This run uses the IHP SG13G2 PDK with a modified .lib file. The gates' delay, capacitance and power values were changed, so the results differ from those of the original IHP SG13G2. The other PDK files (.lef, .gds, wire RC) are unchanged.

===== src/rtl/product_accumulator.sv =====
// rtl/product_accumulator.sv - accumulates COUNT multiplier products into a wide sum over valid/ready handshakes
// Optional: PRODUCT_ACCUMULATOR_SATURATE_EN clamps the sum at 2^ACC_W-1 on carry-out instead of wrapping.
module product_accumulator #(
    parameter int ACC_W = 12,
    parameter int COUNT = 4
) (
    input  logic             clk,
    input  logic             rst_n,
    input  logic             clear,
    input  logic             in_valid,
    output logic             in_ready,
    input  logic [7:0]       product,
    output logic             out_valid,
    input  logic             out_ready,
    output logic [ACC_W-1:0] sum,
    output logic             ovf
);

    localparam int SUM_W = ACC_W + 1;

    typedef enum logic [1:0] {
        S_IDLE  = 2'd0,
        S_ACCUM = 2'd1,
        S_HOLD  = 2'd2,
        S_BAD   = 2'd3
    } state_t;

    state_t           r_state;
    logic [3:0]       r_cnt;
    logic [ACC_W-1:0] r_acc;
    logic             r_ovf;

    logic [SUM_W-1:0] w_add;
    logic             w_carry;
    logic [ACC_W-1:0] w_acc_nxt;
    logic [3:0]       w_cnt_nxt;

    assign w_add     = {1'b0, r_acc} + SUM_W'(product);
    assign w_carry   = w_add[ACC_W];
    assign w_cnt_nxt = r_cnt + 4'd1;

`ifdef PRODUCT_ACCUMULATOR_SATURATE_EN
    assign w_acc_nxt = w_carry ? {ACC_W{1'b1}} : w_add[ACC_W-1:0];
`else
    assign w_acc_nxt = w_add[ACC_W-1:0];
`endif

    // Handshake flags depend on state only, so out_ready never reaches in_ready.
    assign in_ready  = (r_state == S_IDLE) || (r_state == S_ACCUM);
    assign out_valid = (r_state == S_HOLD);
    assign sum       = r_acc;
    assign ovf       = r_ovf;

    always_ff @(posedge clk or negedge rst_n) begin
        if (!rst_n) begin
            r_state <= S_IDLE;
            r_cnt   <= 4'd0;
            r_acc   <= '0;
            r_ovf   <= 1'b0;
        end else if (clear) begin
            r_state <= S_IDLE;
            r_cnt   <= 4'd0;
            r_acc   <= '0;
            r_ovf   <= 1'b0;
        end else begin
            case (r_state)
                S_IDLE: begin
                    if (in_valid) begin
                        r_acc   <= ACC_W'(product);
                        r_cnt   <= 4'd1;
                        r_state <= (COUNT == 1) ? S_HOLD : S_ACCUM;
                    end
                end
                S_ACCUM: begin
                    if (in_valid) begin
                        r_acc <= w_acc_nxt;
                        r_cnt <= w_cnt_nxt;
                        if (w_carry) begin
                            r_ovf <= 1'b1;
                        end
                        if (w_cnt_nxt == 4'(COUNT)) begin
                            r_state <= S_HOLD;
                        end
                    end
                end
                S_HOLD: begin
                    if (out_ready) begin
                        r_state <= S_IDLE;
                        r_cnt   <= 4'd0;
                        r_acc   <= '0;
                        r_ovf   <= 1'b0;
                    end
                end
                default: begin
                    r_state <= S_IDLE;
                    r_cnt   <= 4'd0;
                    r_acc   <= '0;
                    r_ovf   <= 1'b0;
                end
            endcase
        end
    end

endmodule


===== config.mk =====
export PLATFORM = ihp-sg13g2
export DESIGN_NAME = product_accumulator
export DESIGN_NICKNAME = d
export VERILOG_FILES = /design/src/rtl/product_accumulator.sv
export SDC_FILE = /design/constraint.sdc
export NUM_CORES = 1
export LEC_CHECK = 0
export BUFFER_PORTS_ARGS = -buffer_cell sg13g2_buf_2
export CAP_MARGIN = 20
export CORE_MARGIN = 17
export CORE_UTILIZATION = 57
export DETAILED_ROUTE_END_ITERATION = 8
export GPL_ROUTABILITY_DRIVEN = 0
export GPL_TIMING_DRIVEN = 0
export LIB_FILES = /design/modified/sg13g2_stdcell_typ_1p20V_25C.lib
export PLACE_DENSITY_LB_ADDON = 0.15
export SLEW_MARGIN = 20
export SYNTH_ARGS = -nofsm -noshare
export SYNTH_HDL_FRONTEND = slang
export SYNTH_SLANG_ARGS = --single-unit

===== constraint.sdc =====
create_clock -name clk -period 1.3 [get_ports clk]
set_clock_uncertainty 0.2 [all_clocks]
set_input_delay 0.065 -clock clk [delete_from_list [all_inputs] [get_ports clk]]
set_output_delay 0.065 -clock clk [all_outputs]
set_load 0.01 [all_outputs]

===== ihp-sg13g2_excerpts/config.mk =====
# From ihp-sg13g2/config.mk (excerpt)
# The design's config.mk overrides what is set with ?=.
export DONT_USE_CELLS += \
sg13g2_lgcp_1 \
sg13g2_sighold \
sg13g2_slgcp_1 \
sg13g2_dfrbp_2
export MIN_ROUTING_LAYER    ?= Metal2
export MAX_ROUTING_LAYER    ?= Metal5

===== ihp-sg13g2_excerpts/tech.lef =====
# From ihp-sg13g2/lef/sg13g2_tech.lef (excerpt)
LAYER Metal2
  TYPE ROUTING ;
  DIRECTION VERTICAL ;
  PITCH 0.48 ;
  WIDTH 0.20 ;
END Metal2
LAYER Metal3
  TYPE ROUTING ;
  DIRECTION HORIZONTAL ;
  PITCH 0.42 ;
  WIDTH 0.20 ;
END Metal3
LAYER Metal4
  TYPE ROUTING ;
  DIRECTION VERTICAL ;
  PITCH 0.48 ;
  WIDTH 0.20 ;
END Metal4
LAYER Metal5
  TYPE ROUTING ;
  DIRECTION HORIZONTAL ;
  PITCH 0.42 ;
  WIDTH 0.20 ;
END Metal5
# From ihp-sg13g2/lef/sg13g2_stdcell.lef (excerpt)
SITE CoreSite
  CLASS CORE ;
  SIZE 0.48 BY 3.78 ;
END CoreSite

===== ihp-sg13g2_excerpts/setRC.tcl =====
# From ihp-sg13g2/setRC.tcl (excerpt)
# kohm/um and pF/um, for estimates until the routed wires are extracted.
set_layer_rc -layer Metal2 -resistance 2.53519E-03 -capacitance 1.69121E-04
set_layer_rc -layer Metal3 -resistance 1.54329E-03 -capacitance 1.82832E-04
set_layer_rc -layer Metal4 -resistance 6.31424E-04 -capacitance 1.66454E-04
set_layer_rc -layer Metal5 -resistance 6.84051E-04 -capacitance 8.57431E-05
set_wire_rc -signal -resistance 2.07259E-03 -capacitance 1.73072E-04
set_wire_rc -clock -resistance 2.48603E-03 -capacitance 1.44812E-04

===== ihp-sg13g2_excerpts/modified/cells.lib =====
/* modified .lib: these are not the original PDK's values */
/* An excerpt, not the whole library; the values are the modified ones that the flow read. It holds,
   for a selection of cell families, the type with the most instances after synthesis (run 1). It
   also covers part of the worst setup path after synthesis (run 1). Some of that path's arcs have
   their delay table, with only the index points near the path's slews and loads. Of an arc's
   conditions, only those that set its delay on the path are kept. The other tables are samples, cut
   to their first index points. Other cells, attributes and tables are omitted. */
/* /design/modified/sg13g2_stdcell_typ_1p20V_25C.lib (modified) */
library (sg13g2_stdcell_typ_1p20V_25C) {
  delay_model : table_lookup;
  capacitive_load_unit (1,pf);
  leakage_power_unit : "1pW";
  time_unit : "1ns";
  voltage_unit : "1V";
  input_threshold_pct_fall : 50;
  input_threshold_pct_rise : 50;
  nom_voltage : 1.2;
  output_threshold_pct_fall : 50;
  output_threshold_pct_rise : 50;
  slew_lower_threshold_pct_fall : 20;
  slew_lower_threshold_pct_rise : 20;
  slew_upper_threshold_pct_fall : 80;
  slew_upper_threshold_pct_rise : 80;
  power_lut_template (POWER_7x7ds1) {
    variable_1 : input_transition_time;
    variable_2 : total_output_net_capacitance;
  }
  lu_table_template (TIMING_DELAY_7x7ds1) {
    variable_1 : input_net_transition;
    variable_2 : total_output_net_capacitance;
  }
  power_lut_template (passive_POWER_7x1ds1) {
    variable_1 : input_transition_time;
  }
  cell (sg13g2_a21oi_1) {
    area : 9.072;
    cell_leakage_power : 130.504;
    pin (Y) {
      direction : "output";
      function : "!((A1*A2)+B1)";
    }
    pin (A1) {
      direction : "input";
      capacitance : 0.00277281;
    }
    pin (A2) {
      direction : "input";
      capacitance : 0.00280553;
    }
    pin (B1) {
      direction : "input";
      capacitance : 0.00264803;
    }
  }
  cell (sg13g2_a221oi_1) {
    area : 14.5152;
    pin (Y) {
      direction : "output";
      function : "!((A1*A2)+(B1*B2)+C1)";
      timing () {
        related_pin : "B2";
        timing_sense : negative_unate;
        timing_type : combinational;
        when : "(A1 * !A2 * B1 * !C1)";
        cell_fall (TIMING_DELAY_7x7ds1) {
          index_1 ("0.0186, 0.0966, 0.174");
          index_2 ("0.001, 0.0234");
          values ( \
            "0.0249433, 0.0722785", \
            "0.0400034, 0.09106", \
            "0.0502125, 0.107363" \
          );
        }
      }
    }
    pin (A1) {
      direction : "input";
      capacitance : 0.00272923;
    }
    pin (A2) {
      direction : "input";
      capacitance : 0.00276227;
    }
    pin (B1) {
      direction : "input";
      capacitance : 0.00269057;
    }
    pin (B2) {
      direction : "input";
      capacitance : 0.00277894;
    }
    pin (C1) {
      direction : "input";
      capacitance : 0.00262743;
    }
  }
  cell (sg13g2_and2_1) {
    area : 9.072;
    cell_leakage_power : 104.584;
    pin (X) {
      direction : "output";
      function : "(A*B)";
    }
    pin (A) {
      direction : "input";
      capacitance : 0.00294937;
    }
    pin (B) {
      direction : "input";
      capacitance : 0.0029419;
    }
  }
  cell (sg13g2_and3_1) {
    area : 12.7008;
    pin (X) {
      direction : "output";
      function : "(A*B*C)";
      timing () {
        related_pin : "B";
        timing_sense : positive_unate;
        timing_type : combinational;
        cell_fall (TIMING_DELAY_7x7ds1) {
          index_1 ("0.0186, 0.0966, 0.174");
          index_2 ("0.001, 0.0234, 0.039");
          values ( \
            "0.055809, 0.104805, 0.134771", \
            "0.0871233, 0.13701, 0.167002", \
            "0.107749, 0.159085, 0.189126" \
          );
        }
      }
    }
    pin (A) {
      direction : "input";
      capacitance : 0.00294144;
    }
    pin (B) {
      direction : "input";
      capacitance : 0.00291672;
    }
    pin (C) {
      direction : "input";
      capacitance : 0.00292608;
    }
  }
  cell (sg13g2_buf_1) {
    area : 7.2576;
    cell_leakage_power : 65.087;
    pin (X) {
      direction : "output";
      function : "A";
      timing () {
        related_pin : "A";
        timing_sense : positive_unate;
        timing_type : combinational;
        cell_rise (TIMING_DELAY_7x7ds1) {
          index_1 ("0.0186, 0.0966, 0.174");
          index_2 ("0.001, 0.0234");
          values ( \
            "0.0447308, 0.103784", \
            "0.0746769, 0.134305", \
            "0.0934092, 0.153701" \
          );
        }
      }
    }
    pin (A) {
      direction : "input";
      capacitance : 0.00221812;
    }
  }
  cell (sg13g2_dfrbpq_1) {
    area : 48.9888;
    cell_leakage_power : 321.625;
    pin (Q) {
      direction : "output";
      function : "IQ";
      timing () {
        related_pin : "CLK";
        timing_sense : non_unate;
        timing_type : rising_edge;
        cell_fall (TIMING_DELAY_7x7ds1) {
          index_1 ("0.0186, 0.0966");
          index_2 ("0.0234, 0.039, 0.0648");
          values ( \
            "0.190297, 0.221795, 0.273782", \
            "0.224636, 0.256259, 0.308218" \
          );
        }
      }
    }
    pin (CLK) {
      direction : "input";
      capacitance : 0.00296356;
      internal_power () {
        rise_power (passive_POWER_7x1ds1) {
          index_1 ("0.0186, 0.0966, 0.174");
          values ( \
            "0.00784323, 0.00756895, 0.0075877" \
          );
        }
      }
    }
    pin (D) {
      direction : "input";
      capacitance : 0.00151899;
    }
    pin (RESET_B) {
      direction : "input";
      capacitance : 0.00544273;
    }
    ff (IQ,IQN) {
      clear : "RESET_B'";
      clocked_on : "CLK";
      next_state : "D";
    }
  }
  cell (sg13g2_inv_1) {
    area : 5.4432;
    cell_leakage_power : 61.1131;
    pin (Y) {
      direction : "output";
      function : "!(A)";
      timing () {
        related_pin : "A";
        timing_sense : negative_unate;
        timing_type : combinational;
        cell_rise (TIMING_DELAY_7x7ds1) {
          index_1 ("0.0186, 0.0966");
          index_2 ("0.001, 0.0234");
          values ( \
            "0.0117219, 0.0483912", \
            "0.022705, 0.072606" \
          );
        }
      }
    }
    pin (A) {
      direction : "input";
      capacitance : 0.00309685;
    }
  }
  cell (sg13g2_mux2_1) {
    area : 18.144;
    cell_leakage_power : 268.51;
    pin (X) {
      direction : "output";
      function : "(!S*A0)+(S*A1)";
      timing () {
        related_pin : "A0";
        timing_sense : positive_unate;
        timing_type : combinational;
        cell_rise (TIMING_DELAY_7x7ds1) {
          index_1 ("0.0186, 0.0966, 0.174");
          index_2 ("0.001, 0.0234, 0.039");
          values ( \
            "0.0692086, 0.131073, 0.169959", \
            "0.100319, 0.162475, 0.201445", \
            "0.121489, 0.184428, 0.223523" \
          );
        }
      }
    }
    pin (A0) {
      direction : "input";
      capacitance : 0.00275274;
    }
    pin (A1) {
      direction : "input";
      capacitance : 0.00285576;
    }
    pin (S) {
      direction : "input";
      capacitance : 0.00499981;
    }
  }
  cell (sg13g2_nand2_1) {
    area : 7.2576;
    cell_leakage_power : 78.8082;
    pin (Y) {
      direction : "output";
      function : "!(A*B)";
      internal_power () {
        related_pin : "B";
        rise_power (POWER_7x7ds1) {
          index_1 ("0.0186, 0.0966, 0.174");
          index_2 ("0.001, 0.0234");
          values ( \
            "0.00143861, 0.00154742", \
            "0.00132611, 0.00144703", \
            "0.0014119, 0.00140155" \
          );
        }
      }
    }
    pin (A) {
      direction : "input";
      capacitance : 0.00268391;
    }
    pin (B) {
      direction : "input";
      capacitance : 0.00276965;
    }
  }
  cell (sg13g2_nand2_2) {
    area : 10.8864;
    pin (Y) {
      direction : "output";
      function : "!(A*B)";
      timing () {
        related_pin : "B";
        timing_sense : negative_unate;
        timing_type : combinational;
        cell_rise (TIMING_DELAY_7x7ds1) {
          index_1 ("0.0186, 0.0966, 0.174");
          index_2 ("0.001, 0.0468");
          values ( \
            "0.0164905, 0.0605175", \
            "0.0326777, 0.0894477", \
            "0.0410036, 0.112591" \
          );
        }
      }
    }
    pin (A) {
      direction : "input";
      capacitance : 0.00520021;
    }
    pin (B) {
      direction : "input";
      capacitance : 0.00531321;
    }
  }
  cell (sg13g2_nor2_1) {
    area : 7.2576;
    cell_leakage_power : 58.8757;
    pin (Y) {
      direction : "output";
      function : "!(A+B)";
      timing () {
        related_pin : "A";
        timing_sense : negative_unate;
        timing_type : combinational;
        cell_rise (TIMING_DELAY_7x7ds1) {
          index_1 ("0.0186, 0.0966, 0.174");
          index_2 ("0.001, 0.0234, 0.039");
          values ( \
            "0.020974, 0.0864585, 0.131348", \
            "0.0328053, 0.10202, 0.147061", \
            "0.039234, 0.115598, 0.161213" \
          );
        }
      }
    }
    pin (A) {
      direction : "input";
      capacitance : 0.00346638;
    }
    pin (B) {
      direction : "input";
      capacitance : 0.00332773;
    }
  }
  cell (sg13g2_o21ai_1) {
    area : 9.072;
    cell_leakage_power : 100.046;
    pin (Y) {
      direction : "output";
      function : "!((A1+A2)*B1)";
      timing () {
        related_pin : "A2";
        timing_sense : negative_unate;
        timing_type : combinational;
        cell_rise (TIMING_DELAY_7x7ds1) {
          index_1 ("0.0186, 0.0966");
          index_2 ("0.001, 0.0234");
          values ( \
            "0.0508809, 0.188237", \
            "0.0764707, 0.219233" \
          );
        }
      }
      internal_power () {
        related_pin : "B1";
        rise_power (POWER_7x7ds1) {
          index_1 ("0.0186, 0.0966");
          index_2 ("0.001, 0.0234, 0.039");
          values ( \
            "0.00160531, 0.00209212, 0.00208489", \
            "0.00145993, 0.00186839, 0.00190533" \
          );
        }
      }
    }
    pin (A1) {
      direction : "input";
      capacitance : 0.00364127;
    }
    pin (A2) {
      direction : "input";
      capacitance : 0.00360785;
    }
    pin (B1) {
      direction : "input";
      capacitance : 0.0034664;
    }
  }
  cell (sg13g2_or3_1) {
    area : 12.7008;
    cell_leakage_power : 86.5653;
    pin (X) {
      direction : "output";
      function : "(A+B+C)";
      timing () {
        related_pin : "A";
        timing_sense : positive_unate;
        timing_type : combinational;
        cell_fall (TIMING_DELAY_7x7ds1) {
          index_1 ("0.0186, 0.0966, 0.174");
          index_2 ("0.001, 0.0234, 0.039");
          values ( \
            "0.11302, 0.176723, 0.208915", \
            "0.135977, 0.199811, 0.232307", \
            "0.152003, 0.216843, 0.249371" \
          );
        }
      }
    }
    pin (A) {
      direction : "input";
      capacitance : 0.00280177;
    }
    pin (B) {
      direction : "input";
      capacitance : 0.00272984;
    }
    pin (C) {
      direction : "input";
      capacitance : 0.00259533;
    }
  }
  cell (sg13g2_xor2_1) {
    area : 14.5152;
    cell_leakage_power : 105.346;
    pin (X) {
      direction : "output";
      function : "(A^B)";
      timing () {
        related_pin : "A";
        timing_sense : non_unate;
        timing_type : combinational;
        cell_rise (TIMING_DELAY_7x7ds1) {
          index_1 ("0.0186, 0.0966");
          index_2 ("0.001, 0.0234, 0.039");
          values ( \
            "0.0434574, 0.141094, 0.207964", \
            "0.0646313, 0.165588, 0.232676" \
          );
        }
      }
    }
    pin (A) {
      direction : "input";
      capacitance : 0.00574527;
    }
    pin (B) {
      direction : "input";
      capacitance : 0.00513561;
    }
  }
}

The following results are with the modified .lib, not the original.
== The excerpt's cells in the synthesized netlist (run 1) ==
{| class="wikitable"
|+ Instances and area
! cell !! number !! area of all instances (um^2)
|-
| o21ai_1 || 26 || 235.9
|-
| nand2_1 || 23 || 166.9
|-
| nor2_1 || 23 || 166.9
|-
| dfrbpq_1 || 19 || 930.8
|-
| a21oi_1 || 14 || 127.0
|-
| and2_1 || 7 || 63.5
|-
| inv_1 || 6 || 32.7
|-
| mux2_1 || 5 || 90.7
|-
| buf_1 || 5 || 36.3
|-
| and3_1 || 4 || 50.8
|-
| or3_1 || 4 || 50.8
|-
| a221oi_1 || 3 || 43.5
|-
| xor2_1 || 2 || 29.0
|-
| nand2_2 || 1 || 10.9
|-
| other types (14) || 47 || 540.3
|-
| total || 189 || 2,576.1
|}

== Cell delays on the worst setup path before layout (run 1) ==
No wires, ideal clock.

* Path type: reg2reg
* Clock arrival at the launching flip-flop: 0.0000 ns

{| class="wikitable"
|+ Arcs
! cell !! timing arc !! edges !! slew at the input (ns) !! load capacitance (pF) !! arc delay (ns)
|-
| dfrbpq_1 || CLK->Q || rise->fall || 0.0000 || 0.0308 || 0.1971
|-
| or3_1 || A->X || fall->fall || 0.0918 || 0.0105 || 0.1616
|-
| nand2_2 || B->Y || fall->rise || 0.0484 || 0.0057 || 0.0276
|-
| a221oi_1 || B2->Y || rise->fall || 0.0205 || 0.0137 || 0.0523
|-
| o21ai_1 || A2->Y || fall->rise || 0.0634 || 0.0165 || 0.1628
|-
| a21oi_2 || A1->Y || rise->fall || 0.1723 || 0.0119 || 0.0558
|-
| and3_1 || B->X || fall->fall || 0.0393 || 0.0025 || 0.0674
|-
| or3_1 || C->X || fall->fall || 0.0182 || 0.0015 || 0.0971
|}

* Arrival time: 0.8218 ns
* Required time: 0.9911 ns
* Slack: 0.1693 ns

The following results are with the modified .lib, not the original.
==> impl_results.md, run 1 <==
* Most frequent cells in the layout: buf_1, buf_2, o21ai_1
* PwrDens at 368 mW/mm²
* Die W at 101 µm
* CTS Sinks at 19
* Area grow syn2layout at 36.6%
* Final Max Slew Viols at 0
* YS warnings at 1
* Setup Crit Path Kind: input pin to flop
* Avg Cell Area, Syn at 13.6 µm²
* Sw frac at 28.7%
* Critical Path Start Type: input pin
* Residual DRC at 0
* Final ANT Viol Nets at 0
* Post-synthesis compound-gate area fraction at 24.6%
* Max cap viols at 0
* Pin count of the biggest net entering global routing at 9
* Vias in the first global route at 1672
* Worst min-delay path class: input pin to flop
* Reg power frac at 48.8%
* Lkg Pwr at 55.5 nW
* CTS tree: built
* Tap cell count at 0
* Arrival time at the worst endpoint at 1.16 ns
* Max-slew headroom at 90.6%
* Die Ht at 101 µm
* Status: finished, violations left
* Hpwl dp at 4370 µm
* Int Power at 0.000924 W
* First DRT Iteration DRCs at 209
* RR Startpoint: sum[4]$_DFFE_PN0P_
* Cell count after synthesis at 189
* First-pass GRT wire length at 10200 µm
* Reg2Reg Capture Point: sum[8]$_DFFE_PN0P_
* Actual slew at the worst max-slew pin at 0.236 ns
* Min Tclk post-route at 1.31 ns
* Port buffer count at 27
* Cts bufs inserted at 5
* Final setup vio count at 1
* Fmax at 765 MHz
* Crit path capture: sum[8]$_DFFE_PN0P_
* Hold Path Depth at 5
* Crit. End Element: flop
* Final #Nets at 287
* Final worst slack at -0.00790 ns
* Final period util at 101%
* Total track usage at 8.66%
* Seq/Total Area, Yosys at 36.1%
* Pwr Total at 0.00130 W
* Worst-path fanout max at 7
* Routed via count at 1790
* Main combinational cell family by area after synthesis: simple AND/OR/NAND/NOR gates
* R2r worst-path depth at 10
* Initial antenna violation count at 0
* Core Area at 0.00429 mm²
* Count of cell types in the netlist at 28
* Failing checks: hold timing, setup timing
* Hold Fails Final Rpt at 1
* Flop2flop setup slack at 0.01 ns
* Drt total wl at 6640 µm
* Total gr overflow at 0
* Maximum VDD drop at 8220 µV
* Pre-antenna DRT Iters at 4
* Unrepaired setup endpoints after global routing: true
* H-tree levels at 2
* Clk buf depth at 2
* Per-cell routed wire length at 24.3 µm
* ANT cells at 0
* Die area at 0.0102 mm²
* Most common cell after layout, fill and taps aside: buf_1
* Worst skew pair latency at 0.18 ns
* Sw Pwr at 0.000371 W
* Mapped Nets at 202
* Cell Area, Synth at 0.00258 mm²
* Register bit count reported by yosys at 19
* WP data required at 1.15 ns
* Simple-gate share of the synthesized area at 29.5%
* Min Hold Slack at -0.000163 ns
* Max-fanout violation count at 0
* Proportion of synthesized area in mux cells at 5.07%
* Post-synthesis xor/xnor area fraction at 1.13%
* # IOs at 28
* Row cnt at 17
* Initial Utilization at 60.1%
* Comb pwr share at 32.5%
* CTS clock-pin slew for the worst setup and hold paths at 0.05 ns
* Critical path launch point: product[4]
* Root buffer cell: buf_2
* Clock group share of total power at 18.7%
* Share of layout cells above drive strength 1 at 20.1%
* Routed vias/inst at 6.56
[cell usage after synthesis (all sizes together)]
master,n,area [µm²]
a22oi,10,108
inv,6,32.7
o21ai,26,236
or2,2,18.1
xor2,2,29.0
nor2,23,167
nor2b,1,9.07
mux2,7,131
nand4,3,32.7
a21oi,16,156
or3,4,50.8
nor4,1,10.9
nor3,4,36.3
a21o,7,88.9
buf,6,59.9
nand2,24,178
a221oi,3,43.5
dfrbpq,19,931
nand3,7,63.5
and4,1,14.5
and3,4,50.8
and2,7,63.5
nand2b,3,27.2
nand3b,3,38.1
[per-stage QoR]
stage          setup TNS [ns]  cell area (µm²)  util, %  setup slack [ns]  cells
6_report             -0.00790             3520     82.1          -0.00790    273
5_1_grt                -0.138             3520     82.1           -0.0538    273
4_1_cts                     0             3260     76.1           0.00452    253
3_5_place_dp           -0.317             2890     67.5           -0.0642    226
3_3_place_gp                0             2820     65.8            0.0991    216
2_1_floorplan               0             2580        -             0.169    189
[cell families after synthesis]
group           Yosys count
xor+xnor                  2
compound gates           62
mux                       7
buf+inv                  12
simple gates             87
flops                    19
[layout make-up]
| class | instances | area [µm²] |
|---|---|---|
| Multi-Input combinational cell | 158 | 1580 |
| Sequential cell | 19 | 943 |
| Timing Repair Buffer | 78 | 851 |
| Fill cell | 173 | 767 |
| Buffer | 6 | 59.9 |
| Clock buffer | 5 | 45.4 |
| Inverter | 6 | 32.7 |
| Clock inverter | 1 | 5.44 |
[state kept, by name, summed over array words and instances, names as in the netlist]
| name | cells |
|---|---|
| ovf | 1 |
| r_state | 2 |
| sum | 12 |
| r_cnt | 4 |
[power by group through the flow]
stage	Clock, W	Combinational, W	Sequential, W
global route	0.000263	0.000454	0.000637
finish	0.000242	0.000421	0.000633
CTS	0.000242	0.000349	0.000628
detailed placement	0	0.000301	0.000637
global placement	0	0.000279	0.000633
floorplan	0	0.000184	0.000636
[timing repair]
action                                 CTS  global route
hold buffers                            17             1
setup buffers                            4            20
setup endpoints to repair               11            11
pin swaps                                2             8
resized for setup                        5            23
endpoints found under the hold margin   16             2
[metal layers]
metal   vias up  global-route usage (%)  wire length [µm]  part of all wire (%)
Metal5        -                       0                22                  0.33
Metal4        4                    1.09               766                    12
Metal3      118                    12.7              2850                    43
Metal2      806                    22.4              3000                    45
Metal1      862                       -                 -                     -
[worst min-delay path by stage]
stage | end | slack (ns) | from
after global routing | sum[3]$_DFFE_PN0P_ | 0.02 | clear
after detailed placement | r_state[1]$_DFFE_PN0P_ | -0.01 | clear
after global placement | r_state[1]$_DFFE_PN0P_ | -0.02 | clear
after CTS | sum[1]$_DFFE_PN0P_ | 0.005 | product[0]
after floorplan | r_state[1]$_DFFE_PN0P_ | -0.1 | clear
final | sum[3]$_DFFE_PN0P_ | -0.0002 | clear
[worst max-delay path, stage by stage]
cell,delay (ns)
dlygate4sd3_1,0.32
buf_4,0.08
a22oi_1,0.04
or3_1,0.08
nand2_1,0.05
o21ai_1,0.21
buf_1,0.12
and3_1,0.11
a21oi_2,0.02
o21ai_1,0.06
Note: power is estimated with default switching activity, not from simulation.
==> run 2: changes to the inputs <==
CORE_UTILIZATION = 30   (was 57)
The following results are with the modified .lib, not the original.
==> run 2 against run 1 <==
Compared with the run above: the flow now finishes without violations; hold slack better by 0.013 ns; sequential share of layout area up 1.1 points; final cell count down 5.1%; first-iteration DRC count down 47%; core utilization down 42 points; power up 4.2%; sequential power about the same; critical path depth unchanged; clock power up 40%; largest cell class unchanged; design area down 4.6%.
==> impl_results.md, run 2 (same netlist as run 1, synthesis figures left out) <==
* Status: finished clean
* Seq. cell area at 936 µm² (-0.77%)
* Die Ht at 127 µm (+25%)
* Post-DP Area at 0.00289 mm² (unchanged)
* Port buffer count at 27 (unchanged)
* Routed vias/inst at 6.08 (-7.2%)
* Vias in the first global route at 1535 (-8.2%)
* Residual DRC at 0 (unchanged)
* CTS tree: built
* Min Hold Slack at 0.0124 ns (+0.0126 ns)
* Critical path's slowest cell: dfrbpq_2
* Final #Nets at 273 (-4.9%)
* Per-cell routed wire length at 24.2 µm (-0.35%)
* Unrepaired setup endpoints after global routing: true
* Reg2Reg Capture Point: sum[11]$_DFFE_PN0P_
* Sw frac at 27.0% (-1.7 points)
* Critical Path Start Type: flop
* Most frequent cells in the layout: o21ai_1, buf_2, buf_1
* Reg power frac at 47.1% (-1.7 points)
* Initial Utilization at 30.8% (-29 points)
* Layout Utilization at 40.2% (-42 points)
* Maximum VDD drop at 2910 µV (-65%)
* Max-slew headroom at 90.9% (+0.32 points)
* Int Power at 0.000984 W (+6.5%)
* Arrival time at the worst endpoint at 1.12 ns (-0.04 ns)
* Die W at 127 µm (+25%)
* Clock group share of total power at 25.1% (+6.4 points)
* Multi-input gate area at 0.00156 mm² (-1.5%)
* Tap cell count at 0 (unchanged)
* Final Max Slew Viols at 0 (unchanged)
* Cts bufs inserted at 5 (unchanged)
* Die area at 0.0160 mm² (+57%)
* Comb pwr share at 27.8% (-4.7 points)
* Pin count of the biggest net entering global routing at 9 (unchanged)
* Fmax at 805 MHz (+5.2%)
* Pre-antenna DRT Iters at 4 (unchanged)
* Crit. End Element: flop
* R2r worst-path depth at 10 (unchanged)
* Slowest stage delay, CP at 0.19 ns (-0.13 ns)
* WP data required at 1.17 ns (+0.02 ns)
* Worst-path fanout max at 8 (+1)
* Flop2flop setup slack at 0.06 ns (+0.05 ns)
* Sw Pwr at 0.000364 W (-1.9%)
* Post-layout instance area at 0.00336 mm² (-4.6%)
* Hold Fails Final Rpt at 0 (-1)
* Max reg flops at 12 (unchanged)
* Clk buf depth at 2 (unchanged)
* CTS clock-pin slew for the worst setup and hold paths at 0.04 ns (about the same)
* Routed via count at 1576 (-12%)
* Drt total wl at 6270 µm (-5.5%)
* Lkg Pwr at 246 nW (+340%)
* Actual slew at the worst max-slew pin at 0.228 ns (-0.00806 ns)
* Hold Path Sink: sum[5]$_DFFE_PN0P_
* H-tree levels at 2 (unchanged)
* Total gr overflow at 0 (unchanged)
* CP cell instances: buf_8 > buf_16 > xor2_1 > nand3_1 > a221oi_1 > o21ai_1 > buf_1 > a21oi_2 > o21ai_1 > a21o_1
* Hpwl dp at 4570 µm (+4.7%)
* RR Startpoint: sum[4]$_DFFE_PN0P_
* CP dominant cell by count: o21ai_1
* Final ANT Viol Nets at 0 (unchanged)
* Final setup vio count at 0 (-1)
* Worst skew pair latency at 0.17 ns (about the same)
* PwrDens at 402 mW/mm² (+9.2%)
* Share of layout cells above drive strength 1 at 17.8% (-2.4 points)
* Final period util at 95.6% (-5.0 points)
* Worst hold path startpoint: product[5]
* Root buffer cell: buf_4
* # IOs at 28 (unchanged)
* CTS Sinks at 19 (unchanged)
* Worst min-delay path class: input pin to flop
* Number of fill cells at 547 (+220%)
* Total track usage at 5.56% (-3.1 points)
* First DRT Iteration DRCs at 111 (-47%)
* Area grow syn2layout at 30.4%
* First-pass GRT wire length at 9810 µm (-3.3%)
* ANT cells at 0 (unchanged)
* Buf/Inv on CP at 3 (unchanged)
* Setup Crit Path Kind: flop to flop
* Min Tclk post-route at 1.24 ns (-0.0650 ns)
* Max cap viols at 0 (unchanged)
* Initial antenna violation count at 0 (unchanged)
* Max-fanout violation count at 0 (unchanged)
* Delay-heaviest family, CP: compound AO/OA/AOI/OAI gates
* Hold Path Depth at 5 (unchanged)
* Core Area at 0.00836 mm² (+95%)
* Row cnt at 24 (+7)
==> run 2: cell count changes in the layout (fill, tap and decap cells not counted), sizes merged <==
cell and change:
buf -9, dlygate4sd3 -5
==> run 2: power by group through the flow <==
| stage | registers, W | logic, W | clock network, W |
|---|---|---|---|
| 2_1_floorplan | 0.000636 | 0.000184 | 0 |
| 3_3_place_gp | 0.000639 | 0.000291 | 0 |
| 3_5_place_dp | 0.000639 | 0.000301 | 0 |
| 4_1_cts | 0.000634 | 0.000334 | 0.000343 |
| 5_1_grt | 0.000641 | 0.000413 | 0.000366 |
| 6_report | 0.000635 | 0.000375 | 0.000338 |
==> run 2: worst max-delay path by stage <==
stage                      startpoint                   end  slack (ns)  depth (start not counted)
2_1_floorplan      sum[3]$_DFFE_PN0P_   sum[10]$_DFFE_PN0P_        0.17                          7
3_3_place_gp   r_state[0]$_DFFE_PN0P_  r_cnt[2]$_DFFE_PN0P_        0.05                          6
3_5_place_dp   r_state[0]$_DFFE_PN0P_  r_cnt[2]$_DFFE_PN0P_       -0.08                          8
4_1_cts            sum[4]$_DFFE_PN0P_    sum[9]$_DFFE_PN0P_      0.0003                          9
5_1_grt            sum[4]$_DFFE_PN0P_   sum[11]$_DFFE_PN0P_       -0.04                         10
6_report           sum[4]$_DFFE_PN0P_   sum[11]$_DFFE_PN0P_        0.06                         10
==> run 2: area by class of cell <==
cell class	count	share of cell area, %
sequential	19	27.9
timing repair buffer	64	20.6
clock buffer	5	2.16
clock inverter	1	0.162
buffer	6	1.84
inverter	6	0.972
multi-input combinational	158	46.4
==> run 2: repair_timing <==
action                     in CTS  in global routing
setup buffers                   1                 15
hold endpoints to repair       12                  0
hold buffers                   13                  0
resized for setup               4                 14
setup endpoints to repair      12                 12
pin swaps                       1                  9
==> run 2: worst reg2reg max path, stage delays in order, from the launching register on <==
cell	delay, ns
dfrbpq_2	0.19
buf_8	0.07
buf_16	0.06
xor2_1	0.07
nand3_1	0.06
a221oi_1	0.10
o21ai_1	0.14
buf_1	0.09
a21oi_2	0.05
o21ai_1	0.06
a21o_1	0.06
==> run 2: metrics by stage <==
stage | worst slack, ns | setup TNS [ns] | std cells | total power, W
3_5_place_dp | -0.0793 | -0.544 | 226 | 0.000940
6_report | 0.0571 | 0 | 259 | 0.00135
4_1_cts | 0.000331 | 0 | 246 | 0.00131
2_1_floorplan | 0.169 | 0 | 189 | 0.000820
5_1_grt | -0.0372 | -0.0904 | 259 | 0.00142
3_3_place_gp | 0.0478 | 0 | 216 | 0.000930
==> run 2: routing by layer <==
metal | vias up | track usage (%) | routed length (µm)
Metal1 | 841 | - | -
Metal2 | 700 | 14.2 | 3470
Metal3 | 35 | 8.69 | 2680
Metal4 | 0 | 0 | 122
Metal5 | - | 0 | 0
==> run 3: changes to the inputs <==
CORE_ASPECT_RATIO = 1.75   (was default)
SKIP_CTS_REPAIR_TIMING = 1   (was default)
The following results are with the modified .lib, not the original.
==> run 3 against run 2 <==
Compared with the run above: the flow now finishes with violations (hold timing); global-route usage is 0.30 points higher; critical path depth down 2; power shrank 2.1%; sequential cell count is the same; combinational power down 11%; wire length up 3.9%; largest cell class unchanged; register-to-register slack gained 0.03 ns; final cell count is 5.8% lower; highest routed layer unchanged; sequential share of layout area up 1.6 points; core utilization is 1.1 points lower; design area down 5.1%.
==> impl_results.md, run 3 (same netlist as run 1, synthesis figures left out) <==
* Status: finished, violations left
* Failing checks: hold timing
* Hold Path Depth at 2 (-3)
* Worst skew pair latency at 0.17 ns (about the same)
* Worst min-delay path class: input pin to flop
* PwrDens at 414 mW/mm² (+3.1%)
* CTS clock-pin slew for the worst setup and hold paths at 0.04 ns (about the same)
* Die W at 104 µm (-18%)
* Metal3 routed wirelength at 2460 µm (-8.1%)
* Hpwl dp at 5010 µm (+9.5%)
* Initial Utilization at 31.6% (+0.77 points)
* Routed vias/inst at 6.44 (+5.8%)
* Clk buf depth at 2 (unchanged)
* Most frequent cells in the layout: buf_2, o21ai_1, nor2_1, nand2_1
* WP data required at 1.16 ns (about the same)
* Hold Path Sink: ovf$_DFFE_PN0P_
* Final setup vio count at 0 (unchanged)
* Pin count of the biggest net entering global routing at 9 (unchanged)
* Max reg flops at 12 (unchanged)
* Min Tclk post-route at 1.22 ns (-0.0256 ns)
* Delay-heaviest family, CP: compound AO/OA/AOI/OAI gates
* Total track usage at 5.86% (+0.30 points)
* # IOs at 28 (unchanged)
* Final period util at 93.6% (-2.0 points)
* Maximum VDD drop at 11900 µV (+310%)
* Die area at 0.0163 mm² (+1.6%)
* First DRT Iteration DRCs at 79 (-29%)
* Root buffer cell: buf_4
* Initial antenna violation count at 0 (unchanged)
* Tap cell count at 0 (unchanged)
* Final ANT Viol Nets at 0 (unchanged)
* Dpl ws at -0.102 ns (-0.0229 ns)
* RR Startpoint: sum[2]$_DFFE_PN0P_
* Hold Fails Final Rpt at 5 (+5)
* Flop2flop setup slack at 0.08 ns (+0.03 ns)
* Unrepaired setup endpoints after global routing: false
* Worst-path fanout max at 6 (-2)
* Drt total wl at 6520 µm (+3.9%)
* Final #Nets at 258 (-5.5%)
* Pre-antenna DRT Iters at 4 (unchanged)
* Metal2 wire length at 3700 µm (+6.6%)
* CTS Sinks at 19 (unchanged)
* Reg2Reg Capture Point: sum[8]$_DFFE_PN0P_
* Arrival time at the worst endpoint at 1.08 ns (-0.04 ns)
* Share of layout cells above drive strength 1 at 19.7% (+1.9 points)
* Area grow syn2layout at 23.7%
* Per-cell routed wire length at 26.7 µm (+10%)
* Setup Crit Path Kind: flop to flop
* Buf/Inv on CP at 1 (-2)
* First-pass GRT wire length at 9960 µm (+1.5%)
* Worst hold path startpoint: clear
* Final Max Slew Viols at 0 (unchanged)
* Critical Path Start Type: flop
* Routed via count at 1571 (-0.32%)
* Total gr overflow at 0 (unchanged)
* Max cap viols at 0 (unchanged)
* R2r worst-path depth at 8 (-2)
* Critical path's slowest cell: dfrbpq_1
* Most common cell after layout, fill and taps aside: buf_2
* Max-fanout violation count at 0 (unchanged)
* Core Area at 0.00816 mm² (-2.5%)
* Detail Route Metal4 WL at 357 µm (+190%)
* Slowest stage delay, CP at 0.22 ns (+0.03 ns)
* Actual slew at the worst max-slew pin at 0.247 ns (+0.0183 ns)
* Fmax at 821 MHz (+2.1%)
* Die Ht at 157 µm (+24%)
* CP cell instances: or3_1 > nand2_2 > a221oi_1 > o21ai_1 > buf_1 > a21oi_1 > a21oi_1 > o21ai_1
* Lkg Pwr at 239 nW (-2.9%)
* Min Hold Slack at -0.185 ns (-0.197 ns)
* Crit. End Element: flop
* Cts bufs inserted at 5 (unchanged)
* Max-slew headroom at 90.2% (-0.73 points)
* H-tree levels at 2 (unchanged)
* Port buffer count at 27 (unchanged)
* Final worst slack at 0.0827 ns (+0.0256 ns)
* Row cnt at 31 (+29%)
* Residual DRC at 0 (unchanged)
* ANT cells at 0 (unchanged)
* Vias in the first global route at 1429 (-6.9%)
* CTS tree: built
==> run 3: changes by cell type in the layout (fill, tap and decap cells not counted) <==
| cell | previous run | this run |
|---|---|---|
| dfrbpq_1 | 16 | 14 |
| dlygate4sd3_1 | 11 | 10 |
| buf_2 | 26 | 30 |
| dfrbpq_2 | 3 | 5 |
| buf_1 | 25 | 12 |
| a21oi_2 | 3 | 2 |
| buf_4 | 9 | 6 |
| a21oi_1 | 13 | 14 |
| buf_16 | 1 | 0 |
| buf_8 | 1 | 2 |
| dlygate4sd2_1 | 2 | 0 |
==> run 3: through the flow <==
step                      power (W)  util [%]  area, µm²  TNS (ns)  std cells
after CTS                   0.00129      36.4       2970    -0.686        232
after global routing        0.00139      39.1       3190         0        244
final                       0.00132      39.1       3190         0        244
after global placement     0.000930      34.6       2820         0        216
after floorplan            0.000820         -       2580         0        189
after detailed placement   0.000944      35.5       2890    -0.635        226
==> run 3: area by class of cell <==
type | count | area (µm²)
clock inverters | 1 | 5.44
repair buffers | 49 | 524
fillers | 561 | 4970
clock buffers | 5 | 72.6
multi-input cells | 158 | 1550
inverters | 6 | 32.7
plain buffers | 6 | 59.9
flip-flops and latches | 19 | 940
==> run 3: worst max path at each step <==
stage / startpoint / to / slack, ns / cells past startpoint
floorplan: sum[3]$_DFFE_PN0P_ / sum[10]$_DFFE_PN0P_ / 0.17 / 7
global placement: r_state[0]$_DFFE_PN0P_ / r_cnt[2]$_DFFE_PN0P_ / 0.04 / 6
detailed placement: r_state[0]$_DFFE_PN0P_ / r_cnt[2]$_DFFE_PN0P_ / -0.10 / 8
CTS: r_state[0]$_DFFE_PN0P_ / r_cnt[2]$_DFFE_PN0P_ / -0.11 / 8
global route: sum[5]$_DFFE_PN0P_ / sum[8]$_DFFE_PN0P_ / 0.004 / 8
finish: sum[2]$_DFFE_PN0P_ / sum[8]$_DFFE_PN0P_ / 0.08 / 8
==> run 3: worst reg2reg max path: stages, from the launching register on <==
cell	delay (ns)
dfrbpq_1	0.22
or3_1	0.11
nand2_2	0.04
a221oi_1	0.15
o21ai_1	0.16
buf_1	0.09
a21oi_1	0.03
a21oi_1	0.04
o21ai_1	0.06
==> run 3: power breakdown <==
group / internal (W) / switching (W)
sequential: 0.000598 / 0.0000387
combinational: 0.000164 / 0.000171
clock: 0.000188 / 0.000160
==> run 3: per-layer routing <==
layer,track usage [%],vias up,part of all wire [%]
Metal2,17.0,706,57
Metal4,0,0,5.5
Metal3,7.67,55,38
Metal5,0,-,0
Metal1,-,810,-
